===== src/rtl/id_ex_ctl_stage_if.sv =====
// Decode-to-execute control bundle interface: decode-side inputs, EX-side
// registered outputs, interlock stall and bubble counter.
interface id_ex_ctl_stage_if #(
  parameter int CNT_W = 16
);
  logic             id_valid_i;
  logic [1:0]       pc_sel_i;
  logic             op1sel_i;
  logic [1:0]       op2sel_i;
  logic [1:0]       wb_sel_i;
  logic             pc4_sel_i;
  logic             mem_wr_i;
  logic             cpr_en_i;
  logic             rf_en_i;
  logic [5:0]       alu_fun_i;
  logic [4:0]       rd_i;
  logic [4:0]       rs1_i;
  logic [4:0]       rs2_i;
  logic             rs1_used_i;
  logic             rs2_used_i;
  logic             flush_i;
  logic             mem_stall_i;
  logic             ex_valid_o;
  logic [1:0]       ex_pc_sel_o;
  logic             ex_op1sel_o;
  logic [1:0]       ex_op2sel_o;
  logic [1:0]       ex_wb_sel_o;
  logic             ex_pc4_sel_o;
  logic             ex_mem_wr_o;
  logic             ex_cpr_en_o;
  logic             ex_rf_en_o;
  logic [5:0]       ex_alu_fun_o;
  logic [4:0]       ex_rd_o;
  logic             stall_o;
  logic [CNT_W-1:0] bubble_cnt_o;

  modport master (
    output id_valid_i, pc_sel_i, op1sel_i, op2sel_i, wb_sel_i, pc4_sel_i,
           mem_wr_i, cpr_en_i, rf_en_i, alu_fun_i, rd_i, rs1_i, rs2_i,
           rs1_used_i, rs2_used_i, flush_i, mem_stall_i,
    input  ex_valid_o, ex_pc_sel_o, ex_op1sel_o, ex_op2sel_o, ex_wb_sel_o,
           ex_pc4_sel_o, ex_mem_wr_o, ex_cpr_en_o, ex_rf_en_o, ex_alu_fun_o,
           ex_rd_o, stall_o, bubble_cnt_o
  );

  modport slave (
    input  id_valid_i, pc_sel_i, op1sel_i, op2sel_i, wb_sel_i, pc4_sel_i,
           mem_wr_i, cpr_en_i, rf_en_i, alu_fun_i, rd_i, rs1_i, rs2_i,
           rs1_used_i, rs2_used_i, flush_i, mem_stall_i,
    output ex_valid_o, ex_pc_sel_o, ex_op1sel_o, ex_op2sel_o, ex_wb_sel_o,
           ex_pc4_sel_o, ex_mem_wr_o, ex_cpr_en_o, ex_rf_en_o, ex_alu_fun_o,
           ex_rd_o, stall_o, bubble_cnt_o
  );
endinterface


===== src/rtl/id_ex_ctl_stage.sv =====
// ID/EX pipeline register for the decoded control bundle, with load-use
// interlock, flush squashing, memory-stall hold and a saturating bubble counter.
module id_ex_ctl_stage #(
  parameter int CNT_W = 16
) (
  input logic              clk,
  input logic              reset,
  id_ex_ctl_stage_if.slave bus
);
  localparam int CTL_W = 17;

  // Bundle layout: pc_sel[16:15] op1sel[14] op2sel[13:12] wb_sel[11:10]
  // pc4_sel[9] mem_wr[8] cpr_en[7] rf_en[6] alu_fun[5:0]
  logic [CTL_W-1:0] ctl_r;
  logic [CTL_W-1:0] ctl_in_s;
  logic             valid_r;
  logic [4:0]       rd_r;
  logic [CNT_W-1:0] cnt_r;
  logic             ex_load_s;
  logic             load_use_s;
  logic             bubble_s;

  function automatic logic [CNT_W-1:0] sat_inc(input logic [CNT_W-1:0] v);
    if (v == {CNT_W{1'b1}}) begin
      sat_inc = v;
    end else begin
      sat_inc = v + {{(CNT_W-1){1'b0}}, 1'b1};
    end
  endfunction

  assign ctl_in_s = {bus.pc_sel_i, bus.op1sel_i, bus.op2sel_i, bus.wb_sel_i,
                     bus.pc4_sel_i, bus.mem_wr_i, bus.cpr_en_i, bus.rf_en_i,
                     bus.alu_fun_i};

  // Load-use hazard detection against the instruction currently in EX
  always_comb begin
    ex_load_s  = valid_r & ctl_r[6] & (ctl_r[11:10] == 2'b00);
    load_use_s = bus.id_valid_i & ex_load_s & (rd_r != 5'd0) &
                 ((bus.rs1_used_i & (bus.rs1_i == rd_r)) |
                  (bus.rs2_used_i & (bus.rs2_i == rd_r)));
    bubble_s   = bus.flush_i | load_use_s;
  end

  // A flush squashes the dependent instruction, so it never needs holding
  assign bus.stall_o = bus.mem_stall_i | (load_use_s & ~bus.flush_i);

  // EX register update: memory stall holds, flush/load-use insert a bubble
  always_ff @(posedge clk or posedge reset) begin
    if (reset) begin
      ctl_r   <= {CTL_W{1'b0}};
      valid_r <= 1'b0;
      rd_r    <= 5'd0;
      cnt_r   <= {CNT_W{1'b0}};
    end else if (bus.mem_stall_i) begin
      ctl_r   <= ctl_r;
      valid_r <= valid_r;
      rd_r    <= rd_r;
      cnt_r   <= cnt_r;
    end else if (bubble_s) begin
      ctl_r   <= {CTL_W{1'b0}};
      valid_r <= 1'b0;
      rd_r    <= 5'd0;
      cnt_r   <= sat_inc(cnt_r);
    end else if (bus.id_valid_i) begin
      ctl_r   <= ctl_in_s;
      valid_r <= 1'b1;
      rd_r    <= bus.rd_i;
      cnt_r   <= cnt_r;
    end else begin
      ctl_r   <= {CTL_W{1'b0}};
      valid_r <= 1'b0;
      rd_r    <= 5'd0;
      cnt_r   <= cnt_r;
    end
  end

  assign bus.ex_valid_o   = valid_r;
  assign bus.ex_pc_sel_o  = ctl_r[16:15];
  assign bus.ex_op1sel_o  = ctl_r[14];
  assign bus.ex_op2sel_o  = ctl_r[13:12];
  assign bus.ex_wb_sel_o  = ctl_r[11:10];
  assign bus.ex_pc4_sel_o = ctl_r[9];
  assign bus.ex_mem_wr_o  = ctl_r[8];
  assign bus.ex_cpr_en_o  = ctl_r[7];
  assign bus.ex_rf_en_o   = ctl_r[6];
  assign bus.ex_alu_fun_o = ctl_r[5:0];
  assign bus.ex_rd_o      = rd_r;
  assign bus.bubble_cnt_o = cnt_r;
endmodule


===== src/flat_wrapper.sv =====
// flat-port wrapper written by rule: the top's interface ports become plain ports
module id_ex_ctl_stage_flat 
#(
  parameter int CNT_W = 16
)
  (clk, reset, bus_id_valid_i, bus_pc_sel_i, bus_op1sel_i, bus_op2sel_i, bus_wb_sel_i, bus_pc4_sel_i, bus_mem_wr_i, bus_cpr_en_i, bus_rf_en_i, bus_alu_fun_i, bus_rd_i, bus_rs1_i, bus_rs2_i, bus_rs1_used_i, bus_rs2_used_i, bus_flush_i, bus_mem_stall_i, bus_ex_valid_o, bus_ex_pc_sel_o, bus_ex_op1sel_o, bus_ex_op2sel_o, bus_ex_wb_sel_o, bus_ex_pc4_sel_o, bus_ex_mem_wr_o, bus_ex_cpr_en_o, bus_ex_rf_en_o, bus_ex_alu_fun_o, bus_ex_rd_o, bus_stall_o, bus_bubble_cnt_o);
  id_ex_ctl_stage_if #(.CNT_W(CNT_W)) bus_i ();
  input logic clk;
  input logic reset;
  input wire logic [$bits(bus_i.id_valid_i)-1:0] bus_id_valid_i;
  input wire logic [$bits(bus_i.pc_sel_i)-1:0] bus_pc_sel_i;
  input wire logic [$bits(bus_i.op1sel_i)-1:0] bus_op1sel_i;
  input wire logic [$bits(bus_i.op2sel_i)-1:0] bus_op2sel_i;
  input wire logic [$bits(bus_i.wb_sel_i)-1:0] bus_wb_sel_i;
  input wire logic [$bits(bus_i.pc4_sel_i)-1:0] bus_pc4_sel_i;
  input wire logic [$bits(bus_i.mem_wr_i)-1:0] bus_mem_wr_i;
  input wire logic [$bits(bus_i.cpr_en_i)-1:0] bus_cpr_en_i;
  input wire logic [$bits(bus_i.rf_en_i)-1:0] bus_rf_en_i;
  input wire logic [$bits(bus_i.alu_fun_i)-1:0] bus_alu_fun_i;
  input wire logic [$bits(bus_i.rd_i)-1:0] bus_rd_i;
  input wire logic [$bits(bus_i.rs1_i)-1:0] bus_rs1_i;
  input wire logic [$bits(bus_i.rs2_i)-1:0] bus_rs2_i;
  input wire logic [$bits(bus_i.rs1_used_i)-1:0] bus_rs1_used_i;
  input wire logic [$bits(bus_i.rs2_used_i)-1:0] bus_rs2_used_i;
  input wire logic [$bits(bus_i.flush_i)-1:0] bus_flush_i;
  input wire logic [$bits(bus_i.mem_stall_i)-1:0] bus_mem_stall_i;
  output wire logic [$bits(bus_i.ex_valid_o)-1:0] bus_ex_valid_o;
  output wire logic [$bits(bus_i.ex_pc_sel_o)-1:0] bus_ex_pc_sel_o;
  output wire logic [$bits(bus_i.ex_op1sel_o)-1:0] bus_ex_op1sel_o;
  output wire logic [$bits(bus_i.ex_op2sel_o)-1:0] bus_ex_op2sel_o;
  output wire logic [$bits(bus_i.ex_wb_sel_o)-1:0] bus_ex_wb_sel_o;
  output wire logic [$bits(bus_i.ex_pc4_sel_o)-1:0] bus_ex_pc4_sel_o;
  output wire logic [$bits(bus_i.ex_mem_wr_o)-1:0] bus_ex_mem_wr_o;
  output wire logic [$bits(bus_i.ex_cpr_en_o)-1:0] bus_ex_cpr_en_o;
  output wire logic [$bits(bus_i.ex_rf_en_o)-1:0] bus_ex_rf_en_o;
  output wire logic [$bits(bus_i.ex_alu_fun_o)-1:0] bus_ex_alu_fun_o;
  output wire logic [$bits(bus_i.ex_rd_o)-1:0] bus_ex_rd_o;
  output wire logic [$bits(bus_i.stall_o)-1:0] bus_stall_o;
  output wire logic [$bits(bus_i.bubble_cnt_o)-1:0] bus_bubble_cnt_o;
  assign bus_i.id_valid_i = bus_id_valid_i;
  assign bus_i.pc_sel_i = bus_pc_sel_i;
  assign bus_i.op1sel_i = bus_op1sel_i;
  assign bus_i.op2sel_i = bus_op2sel_i;
  assign bus_i.wb_sel_i = bus_wb_sel_i;
  assign bus_i.pc4_sel_i = bus_pc4_sel_i;
  assign bus_i.mem_wr_i = bus_mem_wr_i;
  assign bus_i.cpr_en_i = bus_cpr_en_i;
  assign bus_i.rf_en_i = bus_rf_en_i;
  assign bus_i.alu_fun_i = bus_alu_fun_i;
  assign bus_i.rd_i = bus_rd_i;
  assign bus_i.rs1_i = bus_rs1_i;
  assign bus_i.rs2_i = bus_rs2_i;
  assign bus_i.rs1_used_i = bus_rs1_used_i;
  assign bus_i.rs2_used_i = bus_rs2_used_i;
  assign bus_i.flush_i = bus_flush_i;
  assign bus_i.mem_stall_i = bus_mem_stall_i;
  assign bus_ex_valid_o = bus_i.ex_valid_o;
  assign bus_ex_pc_sel_o = bus_i.ex_pc_sel_o;
  assign bus_ex_op1sel_o = bus_i.ex_op1sel_o;
  assign bus_ex_op2sel_o = bus_i.ex_op2sel_o;
  assign bus_ex_wb_sel_o = bus_i.ex_wb_sel_o;
  assign bus_ex_pc4_sel_o = bus_i.ex_pc4_sel_o;
  assign bus_ex_mem_wr_o = bus_i.ex_mem_wr_o;
  assign bus_ex_cpr_en_o = bus_i.ex_cpr_en_o;
  assign bus_ex_rf_en_o = bus_i.ex_rf_en_o;
  assign bus_ex_alu_fun_o = bus_i.ex_alu_fun_o;
  assign bus_ex_rd_o = bus_i.ex_rd_o;
  assign bus_stall_o = bus_i.stall_o;
  assign bus_bubble_cnt_o = bus_i.bubble_cnt_o;
  id_ex_ctl_stage #(.CNT_W(CNT_W)) u_core (.clk(clk), .reset(reset), .bus(bus_i));
endmodule

===== config.mk =====
export PLATFORM = ihp-sg13g2
export DESIGN_NAME = id_ex_ctl_stage_flat
export DESIGN_NICKNAME = d
export VERILOG_FILES = /design/src/rtl/id_ex_ctl_stage_if.sv /design/src/rtl/id_ex_ctl_stage.sv /design/src/flat_wrapper.sv
export SDC_FILE = /design/constraint.sdc
export NUM_CORES = 1
export LEC_CHECK = 0
export BUFFER_PORTS_ARGS = -buffer_cell sg13g2_buf_2
export CAP_MARGIN = 15
export CORE_AREA = 18 18 112 96
export CTS_BUF_LIST = sg13g2_buf_8
export DETAILED_ROUTE_END_ITERATION = 6
export DIE_AREA = 0 0 130 114
export PLACE_DENSITY = 0.89
export SYNTH_ARGS = -nofsm -noshare
export SYNTH_HDL_FRONTEND = slang
export SYNTH_SLANG_ARGS = --single-unit

===== constraint.sdc =====
create_clock -name clk -period 2.3 [get_ports clk]
set_clock_uncertainty 0.15 [all_clocks]
set_input_delay 0 -clock clk [delete_from_list [all_inputs] [get_ports clk]]
set_output_delay 0 -clock clk [all_outputs]
set_load 0.1 [all_outputs]

==> results of run 1 <==
[through the flow]
step / util / hold WS, ns / std cells / total power [mW] / area, um2
2_1_floorplan: - / -0.02579 / 169 / 1.389 / 3404
3_3_place_gp: 0.5790 / 0.03756 / 253 / 1.484 / 4097
3_5_place_dp: 0.5790 / 0.03906 / 253 / 1.492 / 4097
4_1_cts: 0.6628 / 0.02180 / 286 / 1.977 / 4690
5_1_grt: 0.6628 / 0.03071 / 286 / 2.031 / 4690
6_report: 0.6628 / 0.02064 / 286 / 1.969 / 4690
[critical path, delay by kind of cell (launching register included)]
family                    cells  cell delay (ns)
AOI/OAI and AO/OA             2             0.28
xor gates and xnor gates      2             0.25
and+or+nand+nor               2             0.31
buffers and inverters         2             0.38
DFF                           1             0.23
[layer usage]
metal	global-route usage	share of wire	up-vias
Metal2	0.1974	0.56	708
Metal1	-	-	847
Metal4	0.0003368	0.017	0
Metal3	0.1089	0.43	22
Metal5	0	0	-
[placed cells by master, fill, tap and decap left out, types with 2 or more instances in the layout]
master and instances:
buf_2 78, dfrbpq_1 39, and2_1 29, a21o_1 24, dlygate4sd3_1 23, buf_1 15
xnor2_1 14, nand4_1 9, buf_8 9, xor2_1 8, nand3_1 6, inv_1 5
nand2_1 3, and4_1 3, nor2_1 3, and3_1 3, nor4_2 2, a22oi_1 2
nor3_1 2, nand2b_1 2
[area by class of cell]
cell class / instances / area, um2
fill: 341 / 2386
sequential: 39 / 1911
inverter: 4 / 21.77
clock buffer: 9 / 212.3
multi-input combinational: 117 / 1348
clock inverter: 1 / 5.443
timing repair buffer: 116 / 1192
[power by group through the flow]
stage	registers (mW)	clock network (mW)	logic [mW]
CTS	1.06	0.467	0.455
global route	1.06	0.495	0.474
finish	1.06	0.463	0.451
detailed placement	1.06	0	0.429
global placement	1.06	0	0.425
floorplan	1.29	0	0.0973
[flip-flops by register name, summed over array words and instances (netlist names)]
name	cells
u_core.bus.ex_valid_o	1
u_core.bus.ex_rd_o	5
u_core.bus.bubble_cnt_o	16
u_core.ctl_r	17
[cell families (layout without fill, tap and decap cells)]
group,count (synthesis),after routing
AOI/OAI and AO/OA,28,28
xor gates and xnor gates,22,22
buffers and inverters,13,130
DFF,39,39
muxes,1,1
and+or+nand+nor,66,66
[final timing paths]
path                       slack (ns)                                 endpoint
setup / recovery                 0.59   u_core.bus.bubble_cnt_o[2]$_DFFE_PP0P_
hold / removal                   0.02        u_core.bus.ex_rd_o[1]$_DFFE_PP0N_
setup reg to reg                 0.59   u_core.bus.bubble_cnt_o[2]$_DFFE_PP0P_
hold reg to reg                  0.14  u_core.bus.bubble_cnt_o[10]$_DFFE_PP0P_
max in group asynchronous        1.55              u_core.ctl_r[1]$_DFFE_PP0N_
min in group asynchronous        0.16             u_core.ctl_r[14]$_DFFE_PP0N_
[cell usage after synthesis, drive strengths merged]
| library cell | count |
|---|---|
| dfrbpq | 39 |
| and2 | 29 |
| a21o | 24 |
| xnor2 | 14 |
| buf | 9 |
| nand4 | 9 |
| xor2 | 8 |
| nand3 | 6 |
| inv | 4 |
| and3 | 3 |
| and4 | 3 |
| nand2 | 3 |
| nor2 | 3 |
| nor3 | 3 |
| nor4 | 3 |
| a22oi | 2 |
| nand2b | 2 |
| a21oi | 1 |
| mux2 | 1 |
| nor2b | 1 |
| o21ai | 1 |
| or2 | 1 |
[timing repair]
action / in CTS / in global routing
endpoints found under the hold margin: 23 / 0
hold buffers: 23 / 0
setup buffers: 0 / 0
==> results.md, run 1 <==
* CP max FO at 8
* Clock network fraction of total power at 0.235
* Finish-stage setup viols at 0
* Cell taking the most area after synthesis: dfrbpq_1
* Mean routed wirelength per cell at 26.44 um
* Cells after synthesis at 169
* DRT Pass-1 Iters at 4
* Worst endpoint required time at 2.20 ns
* Worst hold path class: in -> reg
* Total GRT Usage at 0.07299
* Crit path launch type: flop
* Switching portion of total power at 0.2765
* Layout area overhead at 37.79%
* Place WS at 0.6100 ns
* Cts bufs inserted at 9
* Hold Crit Start: bus_id_valid_i
* Sum of negative setup slack at 0 ns
* WL Metal3 at 3217 um
* Seq pwr share at 0.536
* Htree depth at 3
* Hold Path Stages at 4
* Pwr dens at 419.9 mW/mm2
* Comb power frac at 0.229
* Syn Area/Cell at 20.14 um2
* Cell breakdown of the critical path: xor2_1 -> nor4_2 -> a22oi_1 -> o21ai_1 -> buf_1 -> buf_1 -> nand4_1 -> xnor2_1
* Metal4 WL at 128 um
* CTS Buffer Depth at 2
* Synthesized area at 0.003404 mm2
* Worst r2r src: u_core.bus.ex_rd_o[3]$_DFFE_PP0N_
* Relative slew slack at 0.8982
* Fraction of the mapped netlist area in simple logic gates at 0.1956
* Max-capacitance violation count at 0
* Xor-xnor portion of the synthesized cell area at 0.09382
* # IOs at 79
* Port Buffers at 78
* Gr ovfl total at 0
* Synth area leaders: dfrbpq_1 (56%), a21o_1 (9.0%), and2_1 (7.7%)
* Final Max Tran Viols at 0
* GP Congestion at 0.5539
* Clock transition at the registers of the reported paths at 0.03 ns
* Post-synthesis mux area share at 0.005331
* First-pass GRT wire length at 11650 um
* Initial Util at 0.4810
* Leak at 185.3 nW
* Drc violations at 0
* Arrival @ worst endpoint at 1.61 ns
* Top cell type's share of synthesized area at 0.5613
* Root Driver: buf_8
* Slowest library cell on the worst path: dfrbpq_1
* CTS tree: done
* Period utilisation layout at 0.7448
* Worst VDD drop at 2998 uV
* Register area share after synthesis at 0.5613
* DIE WIDTH at 130 um
* Share of post-route cells with drive strength above 1 at 0.3147
* Nets@finish at 326
* Reg2Reg Depth at 8
* Initial antenna violation count at 0
* RSZ-0062 raised after global routing: no
* NetSw at 544.5 uW
* Int Power at 1.425 mW
* Crit path time final at 1.713 ns
* Main combinational cell family by area after synthesis: simple AND/OR/NAND/NOR gates
* Critical path origin: u_core.bus.ex_rd_o[3]$_DFFE_PP0N_
* CP Class: reg -> reg
* Detailed Place HPWL at 5739 um
* WL Metal2 at 4217 um
* Antenna diode count at 0
* Synth warn at 1
* Fin. Hold Viols at 0
* Vias in the first global route at 1720
* Status: completed
* DRT Wirelength at 7563 um
* Via Count at 1577
* Yosys cell types at 27
* Tapcell Cnt at 0
* Via-per-instance ratio at 5.514
* Cell Rows at 20
* Setup crit end kind: flop
* Slew @ Worst Pin at 0.2552 ns
* Post-Syn Nets at 208
* Largest net degree at the start of global routing at 9
* Max-fanout violation count at 0
* Clk sinks at 39
* Yosys reg bits at 39
* Fmax at 0.5837 GHz
* Post_cts resized at 0
* Die area at 0.01482 mm2
* Core area at 0.007076 mm2
* Setup slack after layout at 0.5869 ns
* Iteration-0 DRC Markers at 87
* Clock Latency Late Sink at 0.17 ns
* Complex-gate fraction of the synthesized area at 0.1013
* Die height at 114 um
* CP dominant cell by count: buf_1
* Slowest stage delay, CP at 0.23 ns
* Antenna Nets Post-Route at 0
(Power assumes the default switching activity.)
==> run 2: changes to the inputs <==
==> constraint.sdc (replaced) <==
create_clock -name clk -period 1.6 [get_ports clk]
set_clock_uncertainty 0.15 [all_clocks]
set_input_delay 0 -clock clk [delete_from_list [all_inputs] [get_ports clk]]
set_output_delay 0 -clock clk [all_outputs]
set_load 0.1 [all_outputs]
==> results.md, run 2 (same netlist as run 1, synthesis figures left out) <==
* Cell Rows at 20
* Largest register by flop count: u_core.ctl_r
* Initial antenna violation count at 0
* Htree depth at 3
* Port Buffers at 78
* Commonest non-fill, non-tap cell in the layout: buf_2
* Total GRT Usage at 0.07556
* DIE WIDTH at 130 um
* Crit path time final at 1.557 ns
* Tapcell Cnt at 0
* Clock Latency Late Sink at 0.17 ns
* Die height at 114 um
* Share of post-route cells with drive strength above 1 at 0.3762
* Status: completed
* Worst endpoint required time at 1.50 ns
* Via-per-instance ratio at 5.617
* Max-capacitance violation count at 0
* Vias in the first global route at 1724
* DRT Pass-1 Iters at 4
* Iteration-0 DRC Markers at 144
* Die area at 0.01482 mm2
* GP Congestion at 0.5547
* Worst VDD drop at 5813 uV
* Worst Path Buf+Inv at 2
* DRT Wirelength at 8078 um
* Arrival @ worst endpoint at 1.46 ns
* Crit path launch type: flop
* Setup crit end kind: flop
* Core area at 0.007076 mm2
* Cts bufs inserted at 9
* Antenna diode count at 0
* Fmax at 0.6424 GHz
* Antenna Nets Post-Route at 0
* Mean routed wirelength per cell at 26.66 um
* First-pass GRT wire length at 11900 um
* Slowest library cell on the worst path: dfrbpq_2
* Worst hold path class: reg -> reg
* Relative slew slack at 0.9072
* Slew @ Worst Pin at 0.2326 ns
* Drc violations at 0
* Period utilisation layout at 0.9730
* # IOs at 79
* RSZ-0062 raised after global routing: yes
* Slowest stage delay, CP at 0.20 ns
* Cell breakdown of the critical path: xor2_1 -> nor4_2 -> a22oi_1 -> o21ai_1 -> buf_2 -> buf_1 -> nand4_1 -> xnor2_1
* Max-fanout violation count at 0
* Gr ovfl total at 0
* Largest net degree at the start of global routing at 9
* Detailed Place HPWL at 5966 um
* CP delay by family, top: simple AND/OR/NAND/NOR gates
* Non-Filler Instances at 303
* Initial Util at 0.4810
* Nets@finish at 339
* Final Max Tran Viols at 0
* CTS Buffer Depth at 2
* Layout area overhead at 44.72%
* CTS tree: done
* Fin. Hold Viols at 0
* CP Class: reg -> reg
* Pwr dens at 586.0 mW/mm2
* CP max FO at 5
* Number of placed cells counting well taps at 254
* Max reg flops at 17
* Root Driver: buf_8
* Clock transition at the registers of the reported paths at 0.03 ns
* Via Count at 1702
* Sum of negative setup slack at 0 ns
* Finish-stage setup viols at 0
* Leak at 173.0 nW
* Clk sinks at 39
* Most frequent cells in the layout: buf_2 (81), and2_1 (29), dlygate4sd3_1 (25)
## run 2: cell types whose count changed in the layout (fill, tap and decap cells not counted), sizes merged
cell,previous run,this run
buf,102,113
dlygate4sd3,23,25
inv,5,9
## run 2: cell type report
cell class              instances  area, um2
inverters                       4      21.77
clock inverters                 5      27.22
fillers                       336       2150
clock buffers                   9      212.3
multi-input cells             117       1361
repair buffers                129       1366
flip-flops and latches         39       1938
## run 2: through the flow
step,hold slack (ns),total power [mW],setup WS [ns],instance area [um2],util
after floorplan,-0.02579,2.012,0.03718,3431,-
after global placement,0.03752,2.147,0.1040,4139,0.5849
after detailed placement,0.03879,2.166,0.004472,4139,0.5849
after CTS,0.07841,2.881,0.02752,4794,0.6774
after global routing,0.1414,2.981,-0.05649,4926,0.6962
final,0.1305,2.887,0.04322,4926,0.6962
## run 2: timing repair
item	CTS	global route
hold buffers	25	0
endpoints found under the setup margin	1	26
setup buffers	1	9
resized for setup	0	11
hold endpoints to repair	25	0
pin swaps	1	13
## run 2: routing by layer
layer / GRT usage / vias to the layer above / wire length (um)
Metal1: - / 873 / -
Metal2: 0.2183 / 789 / 4575
Metal3: 0.1021 / 40 / 3293
Metal4: 0.001684 / 0 / 210
Metal5: 0 / - / 0
## run 2: path summary, 6_finish.rpt
kind,start,to,slack [ns],cells after the start
setup / recovery,u_core.bus.ex_rd_o[0]$_DFFE_PP0N_,u_core.bus.bubble_cnt_o[12]$_DFFE_PP0P_,0.04,8
hold / removal,u_core.bus.bubble_cnt_o[10]$_DFFE_PP0P_,u_core.bus.bubble_cnt_o[10]$_DFFE_PP0P_,0.13,1
setup reg to reg,u_core.bus.ex_rd_o[0]$_DFFE_PP0N_,u_core.bus.bubble_cnt_o[12]$_DFFE_PP0P_,0.04,8
hold reg to reg,u_core.bus.bubble_cnt_o[10]$_DFFE_PP0P_,u_core.bus.bubble_cnt_o[10]$_DFFE_PP0P_,0.13,1
max in group asynchronous,reset,u_core.ctl_r[1]$_DFFE_PP0N_,0.44,5
min in group asynchronous,reset,u_core.bus.bubble_cnt_o[14]$_DFFE_PP0P_,0.38,3
## run 2: report_power, final
part           total, mW  switching (mW)  internal, mW
combinational      0.677           0.482         0.195
sequential          1.53          0.0593          1.47
clock              0.682           0.260         0.422
total               2.89           0.801          2.08
==> run 3: changes to the inputs <==
--- a/config.mk
+++ b/config.mk
@@ -11,7 +11,8 @@
 export CTS_BUF_LIST = sg13g2_buf_8
 export DETAILED_ROUTE_END_ITERATION = 6
 export DIE_AREA = 0 0 130 114
-export PLACE_DENSITY = 0.89
+export PLACE_DENSITY = 0.78
+export SLEW_MARGIN = 10
 export SYNTH_ARGS = -nofsm -noshare
 export SYNTH_HDL_FRONTEND = slang
 export SYNTH_SLANG_ARGS = --single-unit
==> results.md, run 3 (same netlist as run 1, synthesis figures left out) <==
* Status: completed
* Max-capacitance violation count at 0
* CP Class: reg -> reg
* Layout area overhead at 41.79%
* Pwr dens at 594.3 mW/mm2
* NetSw at 788.1 uW
* Area of the multi-input gates at 0.001348 mm2
* Cell breakdown of the critical path: xor2_1 -> nor4_2 -> a22oi_1 -> o21ai_1 -> buf_2 -> nor3_2 -> buf_1 -> a21o_1
* Switching portion of total power at 0.2748
* First-pass GRT wire length at 11820 um
* Commonest non-fill, non-tap cell in the layout: buf_2
* Crit path launch type: flop
* Max-fanout violation count at 0
* Via-per-instance ratio at 5.495
* Htree depth at 3
* Antenna Nets Post-Route at 0
* Worst hold path class: in -> reg
* CTS Buffer Depth at 2
* Worst endpoint required time at 1.50 ns
* DIE WIDTH at 130 um
* Root Driver: buf_8
* Int Power at 2.080 mW
* Port Buffers at 78
* Post-layout util at 0.6821
* Fillers at 322
* Iteration-0 DRC Markers at 80
* Most frequent cells in the layout: buf_2 (82), and2_1 (29), dlygate4sd3_1 (25)
* Crit path time final at 1.504 ns
* Largest net degree at the start of global routing at 9
* Initial Util at 0.4810
* Slowest stage delay, CP at 0.22 ns
* Slowest library cell on the worst path: dfrbpq_2
* Place WS at 0.01643 ns
* Vias in the first global route at 1745
* # IOs at 79
* Number of placed cells counting well taps at 257
* Die height at 114 um
* CTS tree: done
* Post-route cell area at 0.004826 mm2
* Slew @ Worst Pin at 0.2448 ns
* Largest register by flop count: u_core.ctl_r
* GP Congestion at 0.5430
* Core area at 0.007076 mm2
* Arrival @ worst endpoint at 1.40 ns
* Die area at 0.01482 mm2
* Total GRT Usage at 0.07404
* Leak at 180.9 nW
* Worst Path Buf+Inv at 2
* Share of post-route cells with drive strength above 1 at 0.3645
* Clock Latency Late Sink at 0.17 ns
* Drc violations at 0
* Finish-stage setup viols at 0
* Final hold slack at 0.1261 ns
* DRT Wirelength at 7806 um
* Antenna diode count at 0
* Final Max Tran Viols at 0
* Cell Rows at 20
* Cts bufs inserted at 9
* Reg area at 0.001938 mm2
* Sum of negative setup slack at 0 ns
* RSZ-0062 raised after global routing: no
* Clock transition at the registers of the reported paths at 0.03 ns
* DRT Pass-1 Iters at 4
* Clock network fraction of total power at 0.239
* Final Total Pwr at 2.868 mW
* Period utilisation layout at 0.9398
* Relative slew slack at 0.9024
* Via Count at 1643
* Setup crit end kind: flop
* Fin. Hold Viols at 0
* Max reg flops at 17
* Gr ovfl total at 0
* Initial antenna violation count at 0
* Comb power frac at 0.229
* Seq pwr share at 0.533
* Fmax at 0.6651 GHz
* Non-Filler Instances at 299
* Clk sinks at 39
* Mean routed wirelength per cell at 26.11 um
* Worst VDD drop at 4196 uV
* Tapcell Cnt at 0
* Detailed Place HPWL at 5736 um
* Nets@finish at 333
* Placed Area at 0.004157 mm2
* CP max FO at 8
* Setup slack after layout at 0.09640 ns
* CP delay by family, top: compound AO/OA/AOI/OAI gates
## run 3: metal layers
metal / share of wire / track usage / routed length [um] / vias up
Metal1: - / - / - / 869
Metal2: 0.56 / 0.2018 / 4385 / 750
Metal3: 0.42 / 0.1096 / 3302 / 22
Metal4: 0.015 / 0 / 114 / 2
Metal5: 0.00051 / 0 / 4 / -
## run 3: worst reg2reg max path, stage delays in order, from the launching register on
cell and delay, ns:
dfrbpq_2 0.22, xor2_1 0.13, nor4_2 0.06, a22oi_1 0.12, o21ai_1 0.08, buf_2 0.11
nor3_2 0.16, buf_1 0.21, a21o_1 0.15
## run 3: final timing paths
path                                                              from                                endpoint  slack (ns)  depth (start not counted)
worst max-delay path                 u_core.bus.ex_rd_o[2]$_DFFE_PP0N_            u_core.ctl_r[15]$_DFFE_PP0N_         0.1                          8
worst min-delay path                                       bus_flush_i            u_core.ctl_r[16]$_DFFE_PP0N_        0.13                          6
worst max register to register       u_core.bus.ex_rd_o[2]$_DFFE_PP0N_            u_core.ctl_r[15]$_DFFE_PP0N_         0.1                          8
worst min register to register  u_core.bus.bubble_cnt_o[0]$_DFFE_PP0P_  u_core.bus.bubble_cnt_o[0]$_DFFE_PP0P_        0.14                          1
max in group asynchronous                                        reset       u_core.bus.ex_rd_o[0]$_DFFE_PP0N_        0.53                          5
min in group asynchronous                                        reset            u_core.ctl_r[14]$_DFFE_PP0N_        0.29                          3
## run 3: repair_timing
item                       CTS  global route
hold endpoints to repair    28             0
gates resized for setup      0             1
hold buffers                25             0
setup buffers                0             1
setup endpoints to repair    0            34
## run 3: final cells by class
class                   count  area share
clock buffers               9     0.04399
clock inverters             7    0.007895
inverters                   4    0.004511
multi-input cells         117      0.2793
flip-flops and latches     39      0.4015
repair buffers            123      0.2628
## run 3: power by group through the flow
stage	registers [mW]	logic, mW	clock network (mW)
after CTS	1.53	0.657	0.700
after global placement	1.54	0.616	0
after floorplan	1.87	0.139	0
final	1.53	0.656	0.684
after global routing	1.54	0.684	0.743
after detailed placement	1.54	0.617	0
